This run uses the ASAP7 PDK with modified .lib files. The gates' delay, capacitance and power values were changed, so the results differ from those of the original ASAP7. The other PDK files (.lef, .gds, wire RC) are unchanged.

## src/rtl/multicycle_ctrl.sv

```systemverilog
// Multi-cycle main control FSM for the RV32I core, with a bounded memory-ready wait.
// Optional feature: define ILLEGAL_TRAP_EN to halt in a sticky TRAP state on an unknown opcode.
module multicycle_ctrl #(
    parameter int TIMEOUT_CYC = 15,
    parameter int CNT_W       = 4
) (
    input  logic       clk,
    input  logic       rst_n,
    input  logic [6:0] op,
    input  logic [2:0] funct3,
    input  logic       funct7b5,
    input  logic       zero,
    input  logic       mem_ready,
    output logic       mem_read,
    output logic       mem_write,
    output logic       adr_src,
    output logic       ir_write,
    output logic       pc_write,
    output logic       reg_write,
    output logic [1:0] imm_src,
    output logic [1:0] alu_src_a,
    output logic [1:0] alu_src_b,
    output logic [2:0] alu_control,
    output logic [1:0] result_src,
    output logic       mem_timeout,
    output logic       illegal
);

    localparam logic [3:0] S_FETCH    = 4'd0;
    localparam logic [3:0] S_DECODE   = 4'd1;
    localparam logic [3:0] S_MEMADR   = 4'd2;
    localparam logic [3:0] S_MEMREAD  = 4'd3;
    localparam logic [3:0] S_MEMWB    = 4'd4;
    localparam logic [3:0] S_MEMWRITE = 4'd5;
    localparam logic [3:0] S_EXEC_R   = 4'd6;
    localparam logic [3:0] S_ALUWB    = 4'd7;
    localparam logic [3:0] S_EXEC_I   = 4'd8;
    localparam logic [3:0] S_JAL      = 4'd9;
    localparam logic [3:0] S_BEQ      = 4'd10;
    localparam logic [3:0] S_TRAP     = 4'd15;

    localparam logic [6:0] OP_LW  = 7'b0000011;
    localparam logic [6:0] OP_SW  = 7'b0100011;
    localparam logic [6:0] OP_R   = 7'b0110011;
    localparam logic [6:0] OP_I   = 7'b0010011;
    localparam logic [6:0] OP_JAL = 7'b1101111;
    localparam logic [6:0] OP_BEQ = 7'b1100011;

    // Last counter value before the limit: the wait is aborted in the cycle that would reach it.
    localparam logic [CNT_W-1:0] CNT_LAST = CNT_W'(TIMEOUT_CYC - 1);
    localparam logic [CNT_W-1:0] CNT_ONE  = {{(CNT_W-1){1'b0}}, 1'b1};

    logic [3:0]       state_r, state_s;
    logic [CNT_W-1:0] cnt_r, cnt_s;
    logic             wait_st_s, timeout_s, mem_timeout_r;
    logic             mem_read_s, mem_write_s, adr_src_s, ir_write_s, pc_write_s, reg_write_s;
    logic [1:0]       imm_src_s, alu_src_a_s, alu_src_b_s, result_src_s;
    logic [2:0]       alu_control_s;
`ifdef ILLEGAL_TRAP_EN
    logic             illegal_r;
`endif

    function automatic logic [2:0] alu_dec(input logic [2:0] f3, input logic f7b5, input logic is_r);
        logic [2:0] alu;
        case (f3)
            3'b000:  alu = (is_r && f7b5) ? 3'b001 : 3'b000;
            3'b010:  alu = 3'b101;
            3'b110:  alu = 3'b011;
            3'b111:  alu = 3'b010;
            default: alu = 3'b000;
        endcase
        return alu;
    endfunction

    assign wait_st_s = (state_r == S_FETCH) || (state_r == S_MEMREAD) || (state_r == S_MEMWRITE);
    assign timeout_s = wait_st_s && !mem_ready && (cnt_r == CNT_LAST);

    // Next-state and memory-wait counter logic
    always_comb begin
        state_s = state_r;
        cnt_s   = {CNT_W{1'b0}};
        if (wait_st_s && !mem_ready && !timeout_s) begin
            cnt_s = cnt_r + CNT_ONE;
        end else begin
            cnt_s = {CNT_W{1'b0}};
        end
        case (state_r)
            S_FETCH:    state_s = mem_ready ? S_DECODE : S_FETCH;
            S_DECODE: begin
                case (op)
                    OP_LW, OP_SW: state_s = S_MEMADR;
                    OP_R:         state_s = S_EXEC_R;
                    OP_I:         state_s = S_EXEC_I;
                    OP_JAL:       state_s = S_JAL;
                    OP_BEQ:       state_s = S_BEQ;
`ifdef ILLEGAL_TRAP_EN
                    default:      state_s = S_TRAP;
`else
                    default:      state_s = S_FETCH;
`endif
                endcase
            end
            S_MEMADR:   state_s = (op == OP_SW) ? S_MEMWRITE : S_MEMREAD;
            S_MEMREAD:  state_s = mem_ready ? S_MEMWB : S_MEMREAD;
            S_MEMWB:    state_s = S_FETCH;
            S_MEMWRITE: state_s = mem_ready ? S_FETCH : S_MEMWRITE;
            S_EXEC_R:   state_s = S_ALUWB;
            S_EXEC_I:   state_s = S_ALUWB;
            S_ALUWB:    state_s = S_FETCH;
            S_JAL:      state_s = S_ALUWB;
            S_BEQ:      state_s = S_FETCH;
`ifdef ILLEGAL_TRAP_EN
            S_TRAP:     state_s = S_TRAP;
`endif
            default:    state_s = S_FETCH;
        endcase
        if (timeout_s) begin
            state_s = S_FETCH;
        end else begin
            state_s = state_s;
        end
    end

    // State, counter and status flag registers
    always_ff @(posedge clk or negedge rst_n) begin
        if (!rst_n) begin
            state_r       <= S_FETCH;
            cnt_r         <= {CNT_W{1'b0}};
            mem_timeout_r <= 1'b0;
`ifdef ILLEGAL_TRAP_EN
            illegal_r     <= 1'b0;
`endif
        end else begin
            state_r       <= state_s;
            cnt_r         <= cnt_s;
            mem_timeout_r <= timeout_s;
`ifdef ILLEGAL_TRAP_EN
            illegal_r     <= illegal_r | (state_s == S_TRAP);
`endif
        end
    end

    // Moore output decode; pc_write and ir_write also qualified by mem_ready/zero
    always_comb begin
        mem_read_s    = 1'b0;
        mem_write_s   = 1'b0;
        adr_src_s     = 1'b0;
        ir_write_s    = 1'b0;
        pc_write_s    = 1'b0;
        reg_write_s   = 1'b0;
        imm_src_s     = 2'b00;
        alu_src_a_s   = 2'b00;
        alu_src_b_s   = 2'b00;
        alu_control_s = 3'b000;
        result_src_s  = 2'b00;
        case (state_r)
            S_FETCH: begin
                mem_read_s   = 1'b1;
                alu_src_b_s  = 2'b10;
                result_src_s = 2'b10;
                ir_write_s   = mem_ready;
                pc_write_s   = mem_ready;
            end
            S_DECODE: begin
                alu_src_a_s = 2'b01;
                alu_src_b_s = 2'b01;
                imm_src_s   = 2'b10;
            end
            S_MEMADR: begin
                alu_src_a_s = 2'b10;
                alu_src_b_s = 2'b01;
                imm_src_s   = (op == OP_SW) ? 2'b01 : 2'b00;
            end
            S_MEMREAD: begin
                mem_read_s = 1'b1;
                adr_src_s  = 1'b1;
            end
            S_MEMWB: begin
                result_src_s = 2'b01;
                reg_write_s  = 1'b1;
            end
            S_MEMWRITE: begin
                mem_write_s = 1'b1;
                adr_src_s   = 1'b1;
            end
            S_EXEC_R: begin
                alu_src_a_s   = 2'b10;
                alu_control_s = alu_dec(funct3, funct7b5, 1'b1);
            end
            S_EXEC_I: begin
                alu_src_a_s   = 2'b10;
                alu_src_b_s   = 2'b01;
                alu_control_s = alu_dec(funct3, funct7b5, 1'b0);
            end
            S_ALUWB:  reg_write_s = 1'b1;
            S_JAL: begin
                alu_src_a_s = 2'b01;
                alu_src_b_s = 2'b10;
                imm_src_s   = 2'b11;
                pc_write_s  = 1'b1;
            end
            S_BEQ: begin
                alu_src_a_s   = 2'b10;
                alu_control_s = 3'b001;
                pc_write_s    = zero;
            end
            default: mem_read_s = 1'b0;
        endcase
    end

    // Holding reset forces every request and select low, whatever the state register shows.
    assign mem_read    = mem_read_s  & rst_n;
    assign mem_write   = mem_write_s & rst_n;
    assign adr_src     = adr_src_s   & rst_n;
    assign ir_write    = ir_write_s  & rst_n;
    assign pc_write    = pc_write_s  & rst_n;
    assign reg_write   = reg_write_s & rst_n;
    assign imm_src     = rst_n ? imm_src_s     : 2'b00;
    assign alu_src_a   = rst_n ? alu_src_a_s   : 2'b00;
    assign alu_src_b   = rst_n ? alu_src_b_s   : 2'b00;
    assign alu_control = rst_n ? alu_control_s : 3'b000;
    assign result_src  = rst_n ? result_src_s  : 2'b00;
    assign mem_timeout = mem_timeout_r;
`ifdef ILLEGAL_TRAP_EN
    assign illegal     = illegal_r;
`else
    assign illegal     = 1'b0;
`endif

endmodule

```

## config.mk

```make
export PLATFORM = asap7
export DESIGN_NAME = multicycle_ctrl
export DESIGN_NICKNAME = d
export VERILOG_FILES = /design/src/rtl/multicycle_ctrl.sv
export SDC_FILE = /design/constraint.sdc
export NUM_CORES = 1
export LEC_CHECK = 0
export BC_NLDM_LIB_FILES = /design/modified/asap7sc7p5t_AO_RVT_FF_nldm_211120.lib /design/modified/asap7sc7p5t_INVBUF_RVT_FF_nldm_220122.lib /design/modified/asap7sc7p5t_OA_RVT_FF_nldm_211120.lib /design/modified/asap7sc7p5t_SIMPLE_RVT_FF_nldm_211120.lib /design/modified/asap7sc7p5t_SEQ_RVT_FF_nldm_220123.lib
export BUFFER_PORTS_ARGS = -buffer_cell BUFx3_ASAP7_75t_R
export CAP_MARGIN = 40
export CORE_UTILIZATION = 30
export CORNER = BC
export CTS_BUF_LIST = BUFx16f_ASAP7_75t_R
export DETAILED_ROUTE_END_ITERATION = 16
export HOLD_SLACK_MARGIN = 12.0
export SYNTH_ARGS = -nofsm -noshare
export SYNTH_HDL_FRONTEND = slang
export SYNTH_SLANG_ARGS = --single-unit
```

## constraint.sdc

```tcl
# times in ps, capacitances in fF
create_clock -name clk -period 180 [get_ports clk]
set_clock_uncertainty 20 [all_clocks]
set_input_delay 18 -clock clk [delete_from_list [all_inputs] [get_ports clk]]
set_output_delay 18 -clock clk [all_outputs]
set_load 1 [all_outputs]
```

## asap7_excerpts/config.mk

```make
# Some lines of asap7/config.mk
# A value set with ?= is a default, which the design's own settings replace.
export DONT_USE_CELLS          = *x1p*_ASAP7* *xp*_ASAP7*
export DONT_USE_CELLS          += SDF* ICG*
export MIN_ROUTING_LAYER       ?= M2
export MIN_CLK_ROUTING_LAYER   ?= M4
export MAX_ROUTING_LAYER       ?= M7
```

## asap7_excerpts/tech.lef

```lef
# Some lines of asap7/lef/asap7_tech_1x_201209.lef
LAYER M2
  TYPE ROUTING ;
  DIRECTION HORIZONTAL ;
  WIDTH 0.018 ;
  PITCH 0.045 0.036 ;
END M2
LAYER M3
  TYPE ROUTING ;
  DIRECTION VERTICAL ;
  PITCH 0.036 ;
  WIDTH 0.018 ;
END M3
LAYER M4
  TYPE ROUTING ;
  DIRECTION HORIZONTAL ;
  PITCH 0.048 ;
  WIDTH 0.024 ;
END M4
LAYER M5
  TYPE ROUTING ;
  DIRECTION VERTICAL ;
  PITCH 0.048 ;
  WIDTH 0.024 ;
END M5
LAYER M6
  TYPE ROUTING ;
  DIRECTION HORIZONTAL ;
  PITCH 0.064 ;
  WIDTH 0.032 ;
END M6
LAYER M7
  TYPE ROUTING ;
  DIRECTION VERTICAL ;
  PITCH 0.064 ;
  WIDTH 0.032 ;
  TYPE ROUTING ;
  DIRECTION VERTICAL ;
END M7
# Some lines of asap7/lef/asap7sc7p5t_28_R_1x_220121a.lef
SITE asap7sc7p5t
  CLASS CORE ;
  SIZE 0.054 BY 0.270 ;
END asap7sc7p5t
```

## asap7_excerpts/setRC.tcl

```tcl
# Some lines of asap7/setRC.tcl
# Resistance in kohm and capacitance in fF, per um of wire. Final timing uses extracted values instead.
set_layer_rc -layer M2 -resistance 4.62311E-02 -capacitance 1.84542E-01
set_layer_rc -layer M3 -resistance 3.63251E-02 -capacitance 1.53955E-01
set_layer_rc -layer M4 -resistance 2.03083E-02 -capacitance 1.89434E-01
set_layer_rc -layer M5 -resistance 1.93005E-02 -capacitance 1.71593E-01
set_layer_rc -layer M6 -resistance 1.18619E-02 -capacitance 1.76146E-01
set_layer_rc -layer M7 -resistance 1.25311E-02 -capacitance 1.47030E-01
set_wire_rc -signal -resistance 3.23151E-02 -capacitance 1.73323E-01
set_wire_rc -clock -resistance 5.13971E-02 -capacitance 1.44549E-01
```

## asap7_excerpts/modified/cells.lib

```liberty
/* Modified .lib (not the original ASAP7 values) */
/* Excerpt of the modified library that the flow read. It holds, for a selection of cell families,
   the type with the most instances after synthesis (run 1). Some cells of the worst setup path
   after layout (run 1) are included. Delay tables are given for some arcs of that path, cut to the
   rows and columns near its slews and loads. Further tables are examples, with their first few
   index points only. All files have the units and conditions of the first. Everything else is left
   out. */
/* /design/modified/asap7sc7p5t_AO_RVT_FF_nldm_211120.lib (modified) */
library (asap7sc7p5t_AO_RVT_FF_nldm_211120) {
  delay_model : table_lookup;
  capacitive_load_unit (1,ff);
  leakage_power_unit : "1pW";
  time_unit : "1ps";
  voltage_unit : "1V";
  nom_voltage : 0.77;
  lu_table_template (delay_template_7x7_x1) {
    variable_1 : input_net_transition;
    variable_2 : total_output_net_capacitance;
  }
  cell (AO32x1_ASAP7_75t_R) {
    area : 0.11664;
    leakage_power () {
      value : 132.11;
    }
    pin (Y) {
      direction : output;
      function : "(A1 * A2 * A3) + (B1 * B2)";
      timing () {
        related_pin : "A1";
        timing_sense : positive_unate;
        timing_type : combinational;
        cell_rise (delay_template_7x7_x1) {
          index_1 ("5, 10, 20");
          index_2 ("0.72, 1.44");
          values ( \
            "13.6589, 15.8387", \
            "14.7618, 16.9368", \
            "16.9791, 19.1504" \
          );
        }
      }
    }
    pin (A1) {
      direction : input;
      capacitance : 0.66156;
    }
    pin (A2) {
      direction : input;
      capacitance : 0.558987;
    }
    pin (A3) {
      direction : input;
      capacitance : 0.615763;
    }
    pin (B1) {
      direction : input;
      capacitance : 0.578232;
    }
    pin (B2) {
      direction : input;
      capacitance : 0.527276;
    }
  }
}
/* /design/modified/asap7sc7p5t_INVBUF_RVT_FF_nldm_220122.lib (modified) */
library (asap7sc7p5t_INVBUF_RVT_FF_nldm_211120) {
  lu_table_template (delay_template_7x7_x1) {
    variable_1 : input_net_transition;
    variable_2 : total_output_net_capacitance;
  }
  cell (BUFx2_ASAP7_75t_R) {
    area : 0.0729;
    leakage_power () {
      value : 130.468;
    }
    pin (Y) {
      direction : output;
      function : "A";
    }
    pin (A) {
      direction : input;
      capacitance : 0.68668;
    }
  }
  cell (BUFx3_ASAP7_75t_R) {
    area : 0.08748;
    pin (Y) {
      direction : output;
      function : "A";
      timing () {
        related_pin : "A";
        timing_sense : positive_unate;
        timing_type : combinational;
        cell_fall (delay_template_7x7_x1) {
          index_1 ("5, 10");
          index_2 ("1.44, 2.88");
          values ( \
            "9.25323, 10.4771", \
            "10.4798, 11.7046" \
          );
        }
      }
    }
    pin (A) {
      direction : input;
      capacitance : 0.82528;
    }
  }
  cell (BUFx6f_ASAP7_75t_R) {
    area : 0.1458;
    pin (Y) {
      direction : output;
      function : "A";
      timing () {
        related_pin : "A";
        timing_sense : positive_unate;
        timing_type : combinational;
        cell_fall (delay_template_7x7_x1) {
          index_1 ("20, 40");
          index_2 ("5.76, 11.52, 23.04");
          values ( \
            "13.7444, 15.8042, 19.4897", \
            "17.1684, 19.3238, 23.0888" \
          );
        }
      }
    }
    pin (A) {
      direction : input;
      capacitance : 1.58646;
    }
  }
  cell (INVx1_ASAP7_75t_R) {
    area : 0.04374;
    leakage_power () {
      value : 60.0138;
    }
    pin (Y) {
      direction : output;
      function : "!A";
      timing () {
        related_pin : "A";
        timing_sense : negative_unate;
        timing_type : combinational;
        cell_rise (delay_template_7x7_x1) {
          index_1 ("5, 10");
          index_2 ("0.72, 1.44, 2.88");
          values ( \
            "5.0451, 6.96343, 10.7198", \
            "6.48081, 8.59696, 12.3364" \
          );
        }
      }
    }
    pin (A) {
      direction : input;
      capacitance : 0.793111;
    }
  }
}
/* /design/modified/asap7sc7p5t_OA_RVT_FF_nldm_211120.lib (modified) */
library (asap7sc7p5t_OA_RVT_FF_nldm_211120) {
  lu_table_template (delay_template_7x7_x1) {
    variable_1 : input_net_transition;
    variable_2 : total_output_net_capacitance;
  }
  power_lut_template (power_template_7x7_x1) {
    variable_1 : input_transition_time;
    variable_2 : total_output_net_capacitance;
  }
  cell (OA211x2_ASAP7_75t_R) {
    area : 0.11664;
    pin (Y) {
      direction : output;
      function : "(A1 * B * C) + (A2 * B * C)";
      timing () {
        related_pin : "A1";
        timing_sense : positive_unate;
        timing_type : combinational;
        cell_fall (delay_template_7x7_x1) {
          index_1 ("5, 10");
          index_2 ("1.44, 2.88");
          values ( \
            "15.1941, 17.0873", \
            "15.8998, 17.8022" \
          );
        }
      }
    }
    pin (A1) {
      direction : input;
      capacitance : 0.606106;
    }
    pin (A2) {
      direction : input;
      capacitance : 0.638869;
    }
    pin (B) {
      direction : input;
      capacitance : 0.489459;
    }
    pin (C) {
      direction : input;
      capacitance : 0.500932;
    }
  }
  cell (OA21x2_ASAP7_75t_R) {
    area : 0.10206;
    leakage_power () {
      value : 131.416;
    }
    pin (Y) {
      direction : output;
      function : "(A1 * B) + (A2 * B)";
      timing () {
        related_pin : "A1";
        timing_sense : positive_unate;
        timing_type : combinational;
        cell_fall (delay_template_7x7_x1) {
          index_1 ("5, 10, 20");
          index_2 ("1.44, 2.88");
          values ( \
            "11.5524, 13.2426", \
            "12.2778, 13.9645", \
            "13.7732, 15.4547" \
          );
        }
      }
      internal_power () {
        related_pin : "B";
        when : "(!A1 * A2)";
        rise_power (power_template_7x7_x1) {
          index_1 ("5, 10");
          index_2 ("1.44, 2.88");
          values ( \
            "0.148137, 0.154992", \
            "0.144112, 0.150512" \
          );
        }
      }
    }
    pin (A1) {
      direction : input;
      capacitance : 0.69256;
    }
    pin (A2) {
      direction : input;
      capacitance : 0.726309;
    }
    pin (B) {
      direction : input;
      capacitance : 0.71268;
    }
  }
}
/* /design/modified/asap7sc7p5t_SIMPLE_RVT_FF_nldm_211120.lib (modified) */
library (asap7sc7p5t_SIMPLE_RVT_FF_nldm_250407) {
  lu_table_template (delay_template_7x7) {
    variable_1 : input_net_transition;
    variable_2 : total_output_net_capacitance;
  }
  power_lut_template (power_template_7x7) {
    variable_1 : input_transition_time;
    variable_2 : total_output_net_capacitance;
  }
  cell (AND3x1_ASAP7_75t_R) {
    area : 0.08748;
    cell_leakage_power : 95.4338;
    leakage_power () {
      value : 95.4338;
    }
    pin (Y) {
      direction : output;
      function : "(A * B * C)";
      internal_power () {
        related_pin : "C";
        rise_power (power_template_7x7) {
          index_1 ("5, 10");
          index_2 ("0.72, 1.44");
          values ( \
            "0.206411, 0.212017", \
            "0.200325, 0.20587" \
          );
        }
      }
    }
    pin (A) {
      direction : input;
      capacitance : 0.594523;
    }
    pin (B) {
      direction : input;
      capacitance : 0.557327;
    }
    pin (C) {
      direction : input;
      capacitance : 0.587329;
    }
  }
  cell (AND3x4_ASAP7_75t_R) {
    area : 0.20412;
    pin (Y) {
      direction : output;
      function : "(A * B * C)";
      timing () {
        related_pin : "B";
        timing_sense : positive_unate;
        timing_type : combinational;
        cell_fall (delay_template_7x7) {
          index_1 ("5, 10, 20, 40");
          index_2 ("2.88, 5.76");
          values ( \
            "19.2185, 21.7837", \
            "20.9302, 23.4984", \
            "24.4232, 26.9845", \
            "30.6691, 33.2935" \
          );
        }
      }
    }
    pin (A) {
      direction : input;
      capacitance : 0.987587;
    }
    pin (B) {
      direction : input;
      capacitance : 0.947046;
    }
    pin (C) {
      direction : input;
      capacitance : 0.979333;
    }
  }
  cell (MAJx2_ASAP7_75t_R) {
    area : 0.13122;
    cell_leakage_power : 239.613;
    leakage_power () {
      value : 239.613;
    }
    pin (Y) {
      direction : output;
      function : "(A * B) + (A * C) + (B * C)";
      timing () {
        related_pin : "A";
        timing_sense : positive_unate;
        timing_type : combinational;
        cell_rise (delay_template_7x7) {
          index_1 ("5, 10, 20");
          index_2 ("1.44, 2.88");
          values ( \
            "13.0617, 15.0825", \
            "14.1969, 16.2146", \
            "16.4426, 18.4543" \
          );
        }
      }
    }
    pin (A) {
      direction : input;
      capacitance : 0.580878;
    }
    pin (B) {
      direction : input;
      capacitance : 1.10062;
    }
    pin (C) {
      direction : input;
      capacitance : 0.947813;
    }
  }
  cell (NAND2x1_ASAP7_75t_R) {
    area : 0.08748;
    cell_leakage_power : 81.0553;
    leakage_power () {
      value : 81.0553;
    }
    pin (Y) {
      direction : output;
      function : "(!A) + (!B)";
      timing () {
        related_pin : "A";
        timing_sense : negative_unate;
        timing_type : combinational;
        cell_rise (delay_template_7x7) {
          index_1 ("5, 10");
          index_2 ("0.72, 1.44, 2.88");
          values ( \
            "8.37534, 10.5378, 14.7412", \
            "10.1455, 12.3209, 16.5529" \
          );
        }
      }
    }
    pin (A) {
      direction : input;
      capacitance : 1.15451;
    }
    pin (B) {
      direction : input;
      capacitance : 1.15619;
    }
  }
  cell (NOR2x1_ASAP7_75t_R) {
    area : 0.08748;
    cell_leakage_power : 102.755;
    leakage_power () {
      value : 102.755;
    }
    pin (Y) {
      direction : output;
      function : "(!A * !B)";
      timing () {
        related_pin : "A";
        timing_sense : negative_unate;
        timing_type : combinational;
        cell_rise (delay_template_7x7) {
          index_1 ("5, 10, 20");
          index_2 ("0.72, 1.44");
          values ( \
            "4.59917, 5.87965", \
            "5.42528, 6.74663", \
            "6.48957, 8.06499" \
          );
        }
      }
    }
    pin (A) {
      direction : input;
      capacitance : 1.06765;
    }
    pin (B) {
      direction : input;
      capacitance : 1.08211;
    }
  }
  cell (OR4x1_ASAP7_75t_R) {
    area : 0.10206;
    cell_leakage_power : 148.872;
    leakage_power () {
      value : 148.872;
    }
    pin (Y) {
      direction : output;
      function : "(A) + (B) + (C) + (D)";
      timing () {
        related_pin : "A";
        timing_sense : positive_unate;
        timing_type : combinational;
        cell_rise (delay_template_7x7) {
          index_1 ("5, 10, 20");
          index_2 ("0.72, 1.44");
          values ( \
            "8.05528, 9.71848", \
            "9.20624, 10.8714", \
            "10.7928, 12.4912" \
          );
        }
      }
    }
    pin (A) {
      direction : input;
      capacitance : 0.604376;
    }
    pin (B) {
      direction : input;
      capacitance : 0.564553;
    }
    pin (C) {
      direction : input;
      capacitance : 0.563347;
    }
    pin (D) {
      direction : input;
      capacitance : 0.580008;
    }
  }
  cell (TIEHIx1_ASAP7_75t_R) {
    area : 0.04374;
    cell_leakage_power : 1.02052;
    leakage_power () {
      value : 1.02052;
    }
    pin (H) {
      direction : output;
      function : "1";
    }
  }
  cell (XOR2x2_ASAP7_75t_R) {
    area : 0.16038;
    cell_leakage_power : 187.687;
    leakage_power () {
      value : 187.687;
    }
    pin (Y) {
      direction : output;
      function : "(A * !B) + (!A * B)";
      timing () {
        related_pin : "A";
        timing_sense : non_unate;
        timing_type : combinational;
        cell_rise (delay_template_7x7) {
          index_1 ("5, 10");
          index_2 ("1.44, 2.88, 5.76");
          values ( \
            "19.7156, 21.9221, 25.6782", \
            "20.9679, 23.178, 26.9333" \
          );
        }
      }
    }
    pin (A) {
      direction : input;
      capacitance : 1.08545;
    }
    pin (B) {
      direction : input;
      capacitance : 1.1791;
    }
  }
}
/* /design/modified/asap7sc7p5t_SEQ_RVT_FF_nldm_220123.lib (modified) */
library (asap7sc7p5t_SEQ_RVT_FF_nldm_220123) {
  lu_table_template (delay_template_7x7) {
    variable_1 : input_net_transition;
    variable_2 : total_output_net_capacitance;
  }
  power_lut_template (passive_power_template_7x1) {
    variable_1 : input_transition_time;
  }
  cell (DFFASRHQNx1_ASAP7_75t_R) {
    area : 0.37908;
    leakage_power () {
      value : 322.234;
    }
    pin (QN) {
      direction : output;
      function : "IQN";
      timing () {
        related_pin : "CLK";
        timing_sense : non_unate;
        timing_type : rising_edge;
        cell_fall (delay_template_7x7) {
          index_1 ("5, 10, 20");
          index_2 ("1.44, 2.88, 5.76");
          values ( \
            "32.3526, 37.4053, 45.1119", \
            "33.5823, 38.6356, 46.3399", \
            "35.8191, 40.8793, 48.584" \
          );
        }
      }
    }
    pin (CLK) {
      direction : input;
      capacitance : 0.417616;
      internal_power () {
        when : "(!D * !RESETN * !SETN * !QN)";
        rise_power (passive_power_template_7x1) {
          index_1 ("5, 10, 20");
          values ( \
            "0.25422, 0.250542, 0.246979" \
          );
        }
      }
    }
    pin (D) {
      direction : input;
      capacitance : 0.517446;
    }
    pin (RESETN) {
      direction : input;
      capacitance : 0.666414;
    }
    pin (SETN) {
      direction : input;
      capacitance : 0.966502;
    }
    ff (IQN,IQNN) {
      clear : "!SETN";
      clocked_on : "CLK";
      next_state : "!D";
      preset : "!RESETN";
    }
  }
}
```

# results with the modified .lib
# ---- After elaboration in Yosys (flattened, before gate mapping)
# Cells that the tools add are included.
# Widths: inputs -> output; s select.
dict set report totals {
  elab_cells 76
  regBits 9
  latch_bits 0
  mem_count 0
  romBits 0
  mem_bits_rw 0
  output_inout_bits 19
  input_bits 15
}
dict set report op_classes {
  eq_ne 20
  bitwise 6
  reduce_logical 18
  multipliers 0
  shift 0
  add_sub_neg 1
  mux 28
  n_lt_le_gt_ge 0
  div 0
}
# cell count
set op_table {}
lappend op_table {{$pmux 4 s6} 1}
lappend op_table {{$pmux 4 s5} 1}
lappend op_table {{$pmux 3 s3} 2}
lappend op_table {{$eq 4x3->1 const B} 4}
lappend op_table {{$eq 4x4->1 const B} 4}
lappend op_table {{$eq 7x6->1 const B} 2}
lappend op_table {{$eq 7x7->1 const B} 2}
lappend op_table {{$mux 3} 4}
lappend op_table {{$pmux 2 s2} 3}
lappend op_table {{$pmux 3 s4} 1}
lappend op_table {{$reduce_or 2->1} 6}
lappend op_table {{$eq 4x2->1 const B} 2}
lappend op_table {{$mux 1} 8}
lappend op_table {{$mux 2} 4}
lappend op_table {{$mux 4} 2}
lappend op_table {{$eq 7x2->1 const B} 1}
lappend op_table {{$eq 7x5->1 const B} 1}
lappend op_table {{$and 1x1->1} 6}
lappend op_table {{$eq 3x3->1 const B} 2}
lappend op_table {{$pmux 2 s3} 1}
lappend op_table {{$reduce_or 3->1} 2}
lappend op_table {{$add 4x1->4 const B} 1}
lappend op_table {{$eq 4x1->1 const B} 1}
lappend op_table {{$logic_not 4->1} 1}
lappend op_table {{other kinds (7)} 11}

# ---- Depth between registers and ports, before layout
# Gate-level depths: netlist (run 1).
dict set report logic_depth {
  depth_word 8
  ltp_mapped 5
  depth_no_buf 4
}

# ---- Worst setup path after synthesis (run 1)
# OpenSTA, ideal clock, no wires.
dict set report synth_timing {
  kind {reg-to-reg}
  startpoint {reg state_r[0]}
  endpoint {reg state_r[0]}
  required_time_ps 148.4
  n_path_buf 0
  arrival_time_ps 128.2
  path_slack_ps 20.2
  stages_incl_launch_ff 5
  period_less_slack_ps 159.8
  setup_ps 11.6
  path_cell_list {DFFASRHQNx1 -> INVx3 -> AND4x2 -> AND5x2 -> OA31x2}
}
dict set report synth_via {
  elab_chain_len 6
  word_cells_on_any_way 15
  classes_between {7 x eq/ne; 2 x mux; 6 x reduce/logical}
}
# item line
set synth_lines {}
lappend synth_lines {{start: declaration} 53} ;# logic [3:0] state_r, state_s;
lappend synth_lines {{start signal: assignment} 134} ;# state_r <= state_s;
lappend synth_lines {{parallel branches: the longest is 5 deep, another holds $pmux 4 s6} n/a}
lappend synth_lines {{$mux 4 (*)} 117} ;# if (timeout_s) begin
lappend synth_lines {{via state_s[0]} 53}
# Mark *: on every way through the listed nets, which the timed path passes.

# ---- Worst setup path in the final report (run 1)
dict set report layout_timing {
  startpoint {reg state_r[1]}
  endpoint {out alu_control[0]}
}
dict set report layout_via {
  elab_chain_len 3
  word_cells_on_any_way 5
  classes_between {3 x eq/ne; 2 x mux}
}
# item line
set layout_lines {}
lappend layout_lines {{$eq 4x4->1 / $eq 4x3->1 (equally long branches)} 156} ;# case (state_r)
lappend layout_lines {{$pmux 3 s3 (*)} 156}
lappend layout_lines {{$mux 3 (*)} 221} ;# assign alu_control = rst_n ? alu_control_s : 3'b000;
lappend layout_lines {{end: declaration} 23} ;# output logic [2:0] alu_control,
# Mark *: on every way between the ends. The rest lies on a longest branch, timed or not.

# ---- Use of the excerpt's cells after synthesis (run 1)
# cell count total_area_um2
set synth_cells_by_type {}
lappend synth_cells_by_type {AND3x1 17 1.487}
lappend synth_cells_by_type {INVx1 12 0.525}
lappend synth_cells_by_type {DFFASRHQNx1 9 3.412}
lappend synth_cells_by_type {OA21x2 8 0.816}
lappend synth_cells_by_type {NOR2x1 6 0.525}
lappend synth_cells_by_type {BUFx2 5 0.364}
lappend synth_cells_by_type {AO32x1 4 0.467}
lappend synth_cells_by_type {XOR2x2 3 0.481}
lappend synth_cells_by_type {OR4x1 3 0.306}
lappend synth_cells_by_type {NAND2x1 2 0.175}
lappend synth_cells_by_type {BUFx6f 1 0.146}
lappend synth_cells_by_type {MAJx2 1 0.131}
lappend synth_cells_by_type {OA211x2 1 0.117}
lappend synth_cells_by_type {TIEHIx1 1 0.044}
lappend synth_cells_by_type {{types not in the excerpt (18)} 43 4.943}
lappend synth_cells_by_type {total 116 13.938}

# ---- Cell delays on the worst setup path of the routed design (run 1)
# With extracted wires. A load is pins plus wire; the timer also models wire resistance, so a delay can differ from the table's value at that load.
dict set report layout_launch {
  kind {reg-to-output}
  launch_clock_arrival_ps 20.9
}
# cell arc edge_in_out input_wire_delay_ps input_transition_ps fanout load_fF arc_delay_ps t_out_ps
set layout_arcs {}
lappend layout_arcs {DFFASRHQNx1 {CLK -> QN} {rise -> fall} 0.0 4.6 2 3.33 38.4 59.3}
lappend layout_arcs {BUFx6f {A -> Y} {fall -> fall} 0.2 23.8 7 9.31 15.3 74.9}
lappend layout_arcs {AND3x4 {B -> Y} {fall -> fall} 1.0 10.0 2 1.74 19.9 95.7}
lappend layout_arcs {BUFx3 {A -> Y} {fall -> fall} 0.1 7.6 3 2.33 10.6 106.4}
lappend layout_arcs {OA211x2 {A1 -> Y} {fall -> fall} 0.1 5.6 1 0.71 14.3 120.8}
lappend layout_arcs {OA21x2 {A1 -> Y} {fall -> fall} 0.0 6.3 1 0.88 11.1 131.9}
lappend layout_arcs {BUFx3 {A -> Y} {fall -> fall} 0.0 4.5 1 1.21 8.9 140.9}
dict set report layout_capture {
  arrival_time_ps 141.0
  required_time_ps 142.0
  path_slack_ps 1.0
}

# results with the modified .lib
==> results of run 1 <==
-- per-layer routing --
| layer | wire length (um) | GRT usage [%] | vias up |
|---|---|---|---|
| M1 | - | - | 550 |
| M2 | 131 | 11.11 | 723 |
| M3 | 181 | 12.46 | 63 |
| M4 | 24 | 1.863 | 20 |
| M5 | 17 | 2.394 | 0 |
| M6 | 0 | 0 | 0 |
| M7 | 0 | 0 | - |
-- metrics by stage --
| step | TNS, ps | cell area [um2] | hold WS, ps | utilization [%] |
|---|---|---|---|---|
| 6_report | 0 | 22.28 | 13.30 | 50.93 |
| 5_1_grt | -17.52 | 22.28 | 13.13 | 50.93 |
| 4_1_cts | 0 | 21.49 | 12.57 | 49.13 |
| 3_5_place_dp | 0 | 18.56 | 12.48 | 42.43 |
| 3_3_place_gp | 0 | 18.56 | 12.43 | 42.43 |
| 2_1_floorplan | 0 | 14.29 | -15.52 | - |
-- worst reg2reg max path, stage delays in order (launching register included) --
cell and delay [ps]:
DFFASRHQNx1 38, BUFx6f 15, BUFx6f 11, BUFx3 9, AND4x2 29, AND5x2 32, OA31x2 13
-- power groups by stage --
stage          Combinational (W)  Clock, W  Sequential, W
2_1_floorplan           0.000215         0      0.0000891
3_3_place_gp            0.000300         0      0.0000821
3_5_place_dp            0.000301         0      0.0000828
4_1_cts                 0.000347  0.000172      0.0000856
5_1_grt                 0.000398  0.000176      0.0000866
6_report                0.000381  0.000171      0.0000855
-- state kept, by name (all words and copies together), names as in the netlist --
register / count
mem_timeout: 1
cnt_r: 4
state_r: 4
-- repair_timing --
action                                 CTS  global route
hold buffers                            13             0
pin swaps                                3             9
setup endpoints to repair                6             6
endpoints found under the hold margin   18             0
resized for setup                        4             6
setup buffers                            9             5
-- worst paths after layout --
path                             from              to  slack (ps)  cells past startpoint
min in group asynchronous       rst_n      state_r[3]          18                      5
setup reg to reg           state_r[1]      state_r[0]           3                      6
hold / removal              mem_ready      state_r[2]          13                      4
max in group asynchronous       rst_n        cnt_r[1]         112                      5
hold reg to reg              cnt_r[2]        cnt_r[2]          26                      2
setup / recovery           state_r[1]  alu_control[0]           1                      6
-- cell usage after synthesis --
cell type	n
MAJx2	1
OR3x1	2
TIELOx1	1
AND5x1	1
BUFx4f	1
NOR2x1	6
AND4x2	2
XNOR2x2	1
BUFx2	5
OA21x2	8
NOR3x1	2
OR4x1	3
INVx2	1
XOR2x2	3
DFFASRHQNx1	9
OAI21x1	1
AND2x4	1
AOI211x1	1
TIEHIx1	1
AND5x2	1
AND4x1	9
AOI21x1	1
BUFx6f	1
OA211x2	1
AND2x2	10
AO21x1	4
INVx3	1
AND3x1	17
NAND2x1	2
AO32x1	4
OA31x2	3
INVx1	12
-- cell type report --
cell class | instances | area share [%]
tap | 48 | 6.283
timing repair buffer | 67 | 26.51
inverter | 14 | 3.010
clock inverter | 1 | 0.1963
tie | 10 | 1.963
multi-input combinational | 84 | 42.41
clock buffer | 3 | 4.319
sequential | 9 | 15.31
-- kinds of logic after synthesis --
logic type	after synthesis	synth area share [%]
AO/OA/AOI/OAI	23	20.19
AND/OR/NAND/NOR	56	39.96
buffers and inverters	21	9.205
flip-flops	9	24.48
adder cells (fa/ha/maj)	1	0.9414
XOR/XNOR	4	4.603
other	2	0.6276
==> run metrics, run 1 <==
row cnt 24; Routability Congestion between 0.4 and 0.5; Post-DRT Antenna Nets 0; via count ~1400; Die Width between 8 and 9 um; vias in the first global route approximately 1300; post-synthesis sequential area ratio between 20% and 30%; Fillers around 250; die height ~9 um; switching pwr about 0.00026 W; Internal roughly 0.00038 W; Slew @ Worst Pin around 35 ps; Tot Pwr ~0.00064 W; Port Buf Inserts 32; post-route insts no fill roughly 240; Gate Count Post-Synth 116; Clk pwr share between 20% and 30%; n_diodes 0; hold crit path type in -> reg; I/O Pins 34; routed wire length between 300 and 400 um; initial detailed-routing violation count 34; Area growth, synth to finish 59.84%; ratio of cells with drive above 1 in the final layout ~56%; TritonCTS buffer count 3; routed vias/inst 5.746; Clock Tree Buf Depth 2; Worst Setup Start Kind register; top cell type's share of synthesized area 24.48%; top cell type by total area after synthesis DFFASRHQNx1; Final Max Tran Viols 0; H-tree lvl count 1; die area 77.72 um2; crit-path cells BUFx6f > AND3x4 > BUFx3 > OA211x2 > OA21x2 > BUFx3; worst vdd ir between 5000 and 6000 uV; Core Area 43.74 um2; kind of critical path reg -> out; number of synthesized register bits 9; Gate power share between 50% and 60%; post-route setup slack 1.040 ps; grt total ovfl 0; outcome complete, no violations; gr usage total under 10%; CTS root buffer BUFx16f; Critical Path RT 142 ps; CP delay by family, top flip-flops; CP endpoint kind primary output; f_max about 5.6 GHz; switching power share of the total slightly above 40%; Final nets 204; Critical path buffers and inverters 3; Crit path top cell by count BUFx3; starting density of the core between 30% and 40%; leakage 23.40 nW; most common cell after layout, fill and taps aside BUFx3; Remaining DRCs 0; pwr/cell area around 29000 nW/um2; Worst path slowest cell DFFASRHQNx1; Post-Syn Area per Cell roughly 0.12 um2; setup violators final 0; CP arrival 141 ps; DR pass1 iterations 3; MaxCap Viol Count 0; Synth cell types 32; dpl cells a little over 200; clk sink count 9; top post-synthesis cells by area DFFASRHQNx1 (24%), AND3x1 (11%), AND4x1 (6.6%), AND2x2 (6.3%), OA21x2 (5.9%); Syn Std Cell Area around 14 um2; Final Hold Viols 0; Reg area between 3 and 4 um2; commonest cells after routing, fill and taps aside BUFx3 (50), AND3x1 (16), BUFx2 (13); pre-CTS worst setup slack between 15 and 20 ps; CTS tree done; Syn. warnings 1; HPWL after detailed placement roughly 260 um; Multi-input gate area 9.448 um2; WL/cell between 1.5 and 2 um; Final min period between 150 and 200 ps; first-pass GRT wire length between 500 and 600 um; clock slew at reported path FFs around 4.7 ps; largest stage delay on the critical path between 30 and 40 ps; Sequential Power Share between 10% and 20%; largest net degree at the start of global routing 11; RSZ-0062 raised after global routing true; critical path peak fanout 7; worst skew pair latency 21 ps; Tcrit/Tclk final approximately 99%; relative slew slack slightly below 90%
Note: power is estimated with default switching activity, not from simulation.
==> run 2, diff against run 1 <==
MAX_ROUTING_LAYER = M5   (was default)
RECOVER_POWER = 100   (was default)
# results with the modified .lib
==> run 2 against run 1 <==
  * Via count decreased by 3.0%
  * Worst setup slack got worse by 0.98 ps
  * Design area decreased by 4.8%
  * Core utilization decreased by 2.5 points
  * Power decreased by 5.7%
  * Clock-buffer cell count unchanged
  * Global-route usage increased by 1.5 points
  * Cell count decreased by 3.4%
  * Hold slack got worse by 1.0 ps
  * Critical path type unchanged
==> run metrics, run 2 (same netlist as run 1, synthesis figures left out) <==
Slew @ Worst Pin 35.53 ps (+0.06686 ps); Fillers 270 (+9.3%); Die Width 8.816 um (unchanged); Tcrit/Tclk final 99.96% (+0.54 points); I/O Pins 34 (unchanged); routed wire length 343 um (-3.4%); first-pass GRT wire length 556 um (-2.1%); Remaining DRCs 0 (unchanged); clk sink count 9 (unchanged); outcome complete, no violations; Final min period 179.9 ps (+0.9751 ps); kind of critical path reg -> out; Hold Crit Start op[5]; setup violators final 0 (unchanged); setup TNS 0 ps (unchanged); Area growth, synth to finish 52.10%; Final Max Tran Viols 0 (unchanged); CTS root buffer BUFx16f; n_diodes 0 (unchanged); DR pass1 iterations 3 (unchanged); CP arrival 142 ps (about the same); worst-case reg-to-reg path depth 5 (-1); crit-path cells BUFx6f > AND3x1 > OA21x2 > AND4x1 > BUFx3; largest net degree at the start of global routing 13 (+2); most common cell after layout, fill and taps aside BUFx3; initial detailed-routing violation count 56 (+65%); Worst Setup Start Kind register; leakage 21.09 nW (-9.9%); Final Hold Viols 0 (unchanged); die area 77.72 um2 (unchanged); worst r2r src state_r[1]; H-tree lvl count 1 (unchanged); Critical Path RT 142 ps (about the same); largest stage delay on the critical path 38 ps (about the same); TritonCTS buffer count 3 (unchanged); Post-DRT Antenna Nets 0 (unchanged); hold slack final 12.30 ps (-1.001 ps); f_max 5.558 GHz (-0.54%); CP delay by family, top simple AND/OR/NAND/NOR gates; Core Area 43.74 um2 (unchanged); RSZ-0062 raised after global routing true; CP startpoint state_r[1]; Routability Congestion 0.5397 (+10%); relative slew slack 88.90% (about the same); hold crit path type in -> reg; post-route cell area 21.20 um2 (-4.8%); CP endpoint kind primary output; grt total ovfl 0 (unchanged); critical path peak fanout 8 (+1); CTS tree done; gr usage total 7.278% (+1.5 points); pwr/cell area 28370 nW/um2 (-0.85%); vias in the first global route 1286 (+0.16%); MaxCap Viol Count 0 (unchanged); WL/cell 1.504 um (about the same); worst vdd ir 7729 uV (+39%); die height 8.816 um (unchanged); routed vias/inst 5.768 (+0.38%); worst skew pair latency 21 ps (about the same); dpl cells 205 (unchanged); placed cell area 18.56 um2 (unchanged); clock slew at reported path FFs 5 ps (about the same); row cnt 24 (unchanged); Final nets 196 (-3.9%); Clock Tree Buf Depth 2 (unchanged); HPWL after detailed placement 259 um (+0.74%); Hold Path Depth 4 (unchanged); Worst Hold End state_r[2]; Port Buf Inserts 32 (unchanged); Worst path slowest cell DFFASRHQNx1; post-route insts no fill 228 (-3.4%); via count 1315 (-3.0%); reg2reg end state_r[0]; ratio of cells with drive above 1 in the final layout 53.33% (-3.0 points); starting density of the core 31.87% (unchanged); Critical path buffers and inverters 2 (-1); commonest cells after routing, fill and taps aside BUFx3 (41), AND3x1 (17), BUFx2 (16); reg2reg setup slack 7 ps (+4 ps)
[run 2: timing repair]
action,in CTS,in global routing
hold buffers,12,0
endpoints found under the hold margin,18,0
setup buffers,7,0
pin swaps,2,5
resized for setup,3,3
endpoints found under the setup margin,6,6
[run 2: tightest hold or removal path, cell delays in order]
cell,delay (ps)
BUFx2,8
BUFx3,10
AO32x1,14
OA31x2,11
[run 2: metal layers]
metal | vias up | GRT usage, % | wire, um
M6 | 0 | - | 0
M5 | 0 | 2.171 | 16
M2 | 689 | 10.58 | 123
M1 | 534 | - | -
M4 | 21 | 1.756 | 24
M3 | 71 | 12.46 | 178
M7 | - | - | 0
[run 2: power breakdown]
part           leakage [nW]  switching [W]  internal, W
clock network          1.50      0.0000425     0.000129
registers              1.57      0.0000243    0.0000593
logic                  18.0       0.000184     0.000162
[run 2: worst max path at each step]
stage / endpoint / depth (start not counted) / slack, ps
after floorplan: state_r[0] / 4 / 20
after global placement: pc_write / 5 / 18
final: alu_control[2] / 5 / 0.06
after global routing: imm_src[0] / 5 / -3
after CTS: imm_src[0] / 5 / 0.2
after detailed placement: state_r[0] / 4 / 17
[run 2: per-stage QoR]
step                setup WS [ps]  total power (W)  util, %
floorplan                   20.24        0.0003041        -
CTS                        0.1631        0.0005925    48.30
global placement            18.00        0.0003826    42.43
finish                    0.06493        0.0006014    48.47
detailed placement          17.16        0.0003840    42.43
global route               -3.315        0.0006216    48.47
[run 2: area by class of cell]
| type | count | area [um2] | area share, % |
|---|---|---|---|
| tie | 10 | 0.4374 | 2.063 |
| timing repair buffer | 59 | 5.045 | 23.80 |
| clock inverter | 1 | 0.04374 | 0.2063 |
| sequential | 9 | 3.412 | 16.09 |
| multi-input combinational | 84 | 9.215 | 43.47 |
| inverter | 14 | 0.6853 | 3.232 |
| tap | 48 | 1.400 | 6.602 |
| clock buffer | 3 | 0.9623 | 4.539 |
==> run 3, diff against run 2 <==
CORE_ASPECT_RATIO = 0.5   (was default)
# results with the modified .lib
==> run 3 against run 2 <==
  * The flow now finishes with violations (setup timing)
  * Clock-buffer cell count stayed put
  * Cell count is 3.9% lower
  * Register-to-register slack worse by 4 ps
  * Critical path depth stayed put
  * Worst setup slack worse by 1.6 ps
  * Power is 2.3% higher
  * Combinational power is 3% higher
  * Critical endpoint unchanged
  * Highest routed layer unchanged
==> run metrics, run 3 (same netlist as run 1, synthesis figures left out) <==
outcome finished, violations left; violated checks setup timing; I/O Pins 34 (unchanged); initial detailed-routing violation count 21 (-63%); M4 wire len 32 um (+33%); clock slew at reported path FFs 5 ps (about the same); most common cell after layout, fill and taps aside BUFx3; Multi-input gate area 9.433 um2 (+2.4%); TritonCTS buffer count 3 (unchanged); Final min period 181.5 ps (+1.591 ps); Reg area 3.412 um2 (unchanged); hold slack final 13.79 ps (+1.492 ps); gr usage total 7.106% (-0.17 points); WL/cell 1.603 um (+6.5%); Clk pwr share 28.2% (-0.2 points); post-route insts no fill 219 (-3.9%); worst skew pair latency 21 ps (about the same); die area 79.38 um2 (+2.1%); Fillers 236 (-13%); pwr/cell area 28650 nW/um2 (+0.98%); Clock Tree Buf Depth 2 (unchanged); clk sink count 9 (unchanged); grt total ovfl 0 (unchanged); Die Width 11.64 um (+32%); H-tree lvl count 1 (unchanged); Hold Path Depth 4 (unchanged); Port Buf Inserts 32 (unchanged); Gate power share 58.2% (+0.5 points); routed vias/inst 6.311 (+9.4%); Critical Path RT 142 ps (about the same); leakage 22.32 nW (+5.8%); CP endpoint kind primary output; switching power share of the total 41.99% (+0.23 points); CTS tree done; kind of critical path reg -> out; first-pass GRT wire length 548 um (-1.4%); MaxCap Viol Count 0 (unchanged); n_diodes 0 (unchanged); reg2reg setup slack 3 ps (-4 ps); Tot Pwr 0.0006152 W (+2.3%); Remaining DRCs 0 (unchanged); dpl cells 190 (-7.3%); largest net degree at the start of global routing 13 (unchanged); RSZ-0062 raised after global routing true; critical path peak fanout 5 (-3); CP arrival 144 ps (+2 ps); Tcrit/Tclk final 100.8% (+0.88 points); Final Util 48.68% (+0.21 points); post-route setup slack -1.526 ps (-1.591 ps); Area growth, synth to finish 54.08%; routed wire length 351 um (+2.3%); CTS root buffer BUFx16f; hold crit path type in -> reg; vias in the first global route 1291 (+0.39%); die height 6.820 um (-23%); Worst Setup Start Kind register; starting density of the core 31.59% (-0.27 points); Core Area 44.12 um2 (+0.87%); Internal 0.0003569 W (+1.9%); f_max 5.509 GHz (-0.88%); pre-CTS worst setup slack 15.74 ps (-1.425 ps); Routability Congestion 0.5992 (+11%); relative slew slack 88.79% (-0.11 points); Slew @ Worst Pin 35.87 ps (+0.3430 ps); row cnt 17 (-29%); worst-case reg-to-reg path depth 6 (+1); Final Max Tran Viols 0 (unchanged); Worst Hold End state_r[2]; Hold Crit Start op[5]; Post-DRT Antenna Nets 0 (unchanged); Sequential Power Share 13.6% (-0.3 points); M2 WL 126 um (+2.4%); wire length on M3 166 um (-6.7%); reg2reg end state_r[0]; Final nets 201 (+2.6%); worst r2r src state_r[2]; commonest cells after routing, fill and taps aside BUFx3 (43), BUFx2 (18), AND3x1 (16); switching pwr 0.0002584 W (+2.9%); Final Hold Viols 0 (unchanged); setup violators final 2 (+2); DR pass1 iterations 2 (-1); via count 1382 (+5.1%); ratio of cells with drive above 1 in the final layout 55.68% (+2.3 points); HPWL after detailed placement 244.7 um (-5.5%); worst vdd ir 8101 uV (+4.8%)
[run 3: worst max-delay path, cell delays in order (launching register included)]
cell	delay, ps
DFFASRHQNx1	40
BUFx6f	14
AND3x4	21
OA21x2	12
AND4x1	23
BUFx3	10
[run 3: stage by stage]
step,area (um2),setup TNS (ps)
after floorplan,14.29,0
after global placement,18.18,0
after detailed placement,18.18,0
after CTS,20.83,-2.094
after global routing,21.48,-11.88
final,21.48,-2.764
[run 3: routing by layer]
metal / global-route usage [%] / up-vias / part of all wire [%]
M7: - / - / 0
M6: - / 0 / 0
M3: 11.10 / 102 / 47
M5: 2.784 / 0 / 7.1
M1: - / 544 / -
M4: 1.460 / 26 / 9.1
M2: 11.37 / 710 / 36
[run 3: final cells by class]
| class | count | share of cell area [%] |
|---|---|---|
| Multi-Input combinational cell | 84 | 43.92 |
| Clock buffer | 3 | 4.481 |
| Inverter | 14 | 3.191 |
| Clock inverter | 1 | 0.2037 |
| Timing Repair Buffer | 64 | 25.66 |
| Sequential cell | 9 | 15.89 |
| Tie cell | 10 | 2.037 |
| Tap cell | 34 | 4.616 |
[run 3: power by group through the flow]
stage / Clock [W] / Sequential (W) / Combinational (W)
finish: 0.000174 / 0.0000834 / 0.000358
global route: 0.000177 / 0.0000845 / 0.000371
CTS: 0.000174 / 0.0000832 / 0.000329
detailed placement: 0 / 0.0000834 / 0.000303
global placement: 0 / 0.0000832 / 0.000303
floorplan: 0 / 0.0000891 / 0.000215
[run 3: worst max-delay path by stage]
| stage | from | to | slack [ps] | cells after the start |
|---|---|---|---|---|
| after detailed placement | state_r[1] | alu_control[2] | 16 | 5 |
| after global placement | state_r[1] | alu_control[1] | 17 | 5 |
| after CTS | state_r[1] | adr_src | -1 | 5 |
| after global routing | state_r[1] | alu_control[1] | -4 | 6 |
| final | state_r[1] | alu_control[2] | -2 | 5 |
| after floorplan | state_r[0] | state_r[0] | 20 | 4 |
[run 3: what timing repair did]
action	CTS	global route
gates resized for setup	4	5
pin swaps	8	9
cloned	1	0
hold buffers	13	0
endpoints found under the hold margin	18	0
endpoints found under the setup margin	5	7
setup buffers	5	6
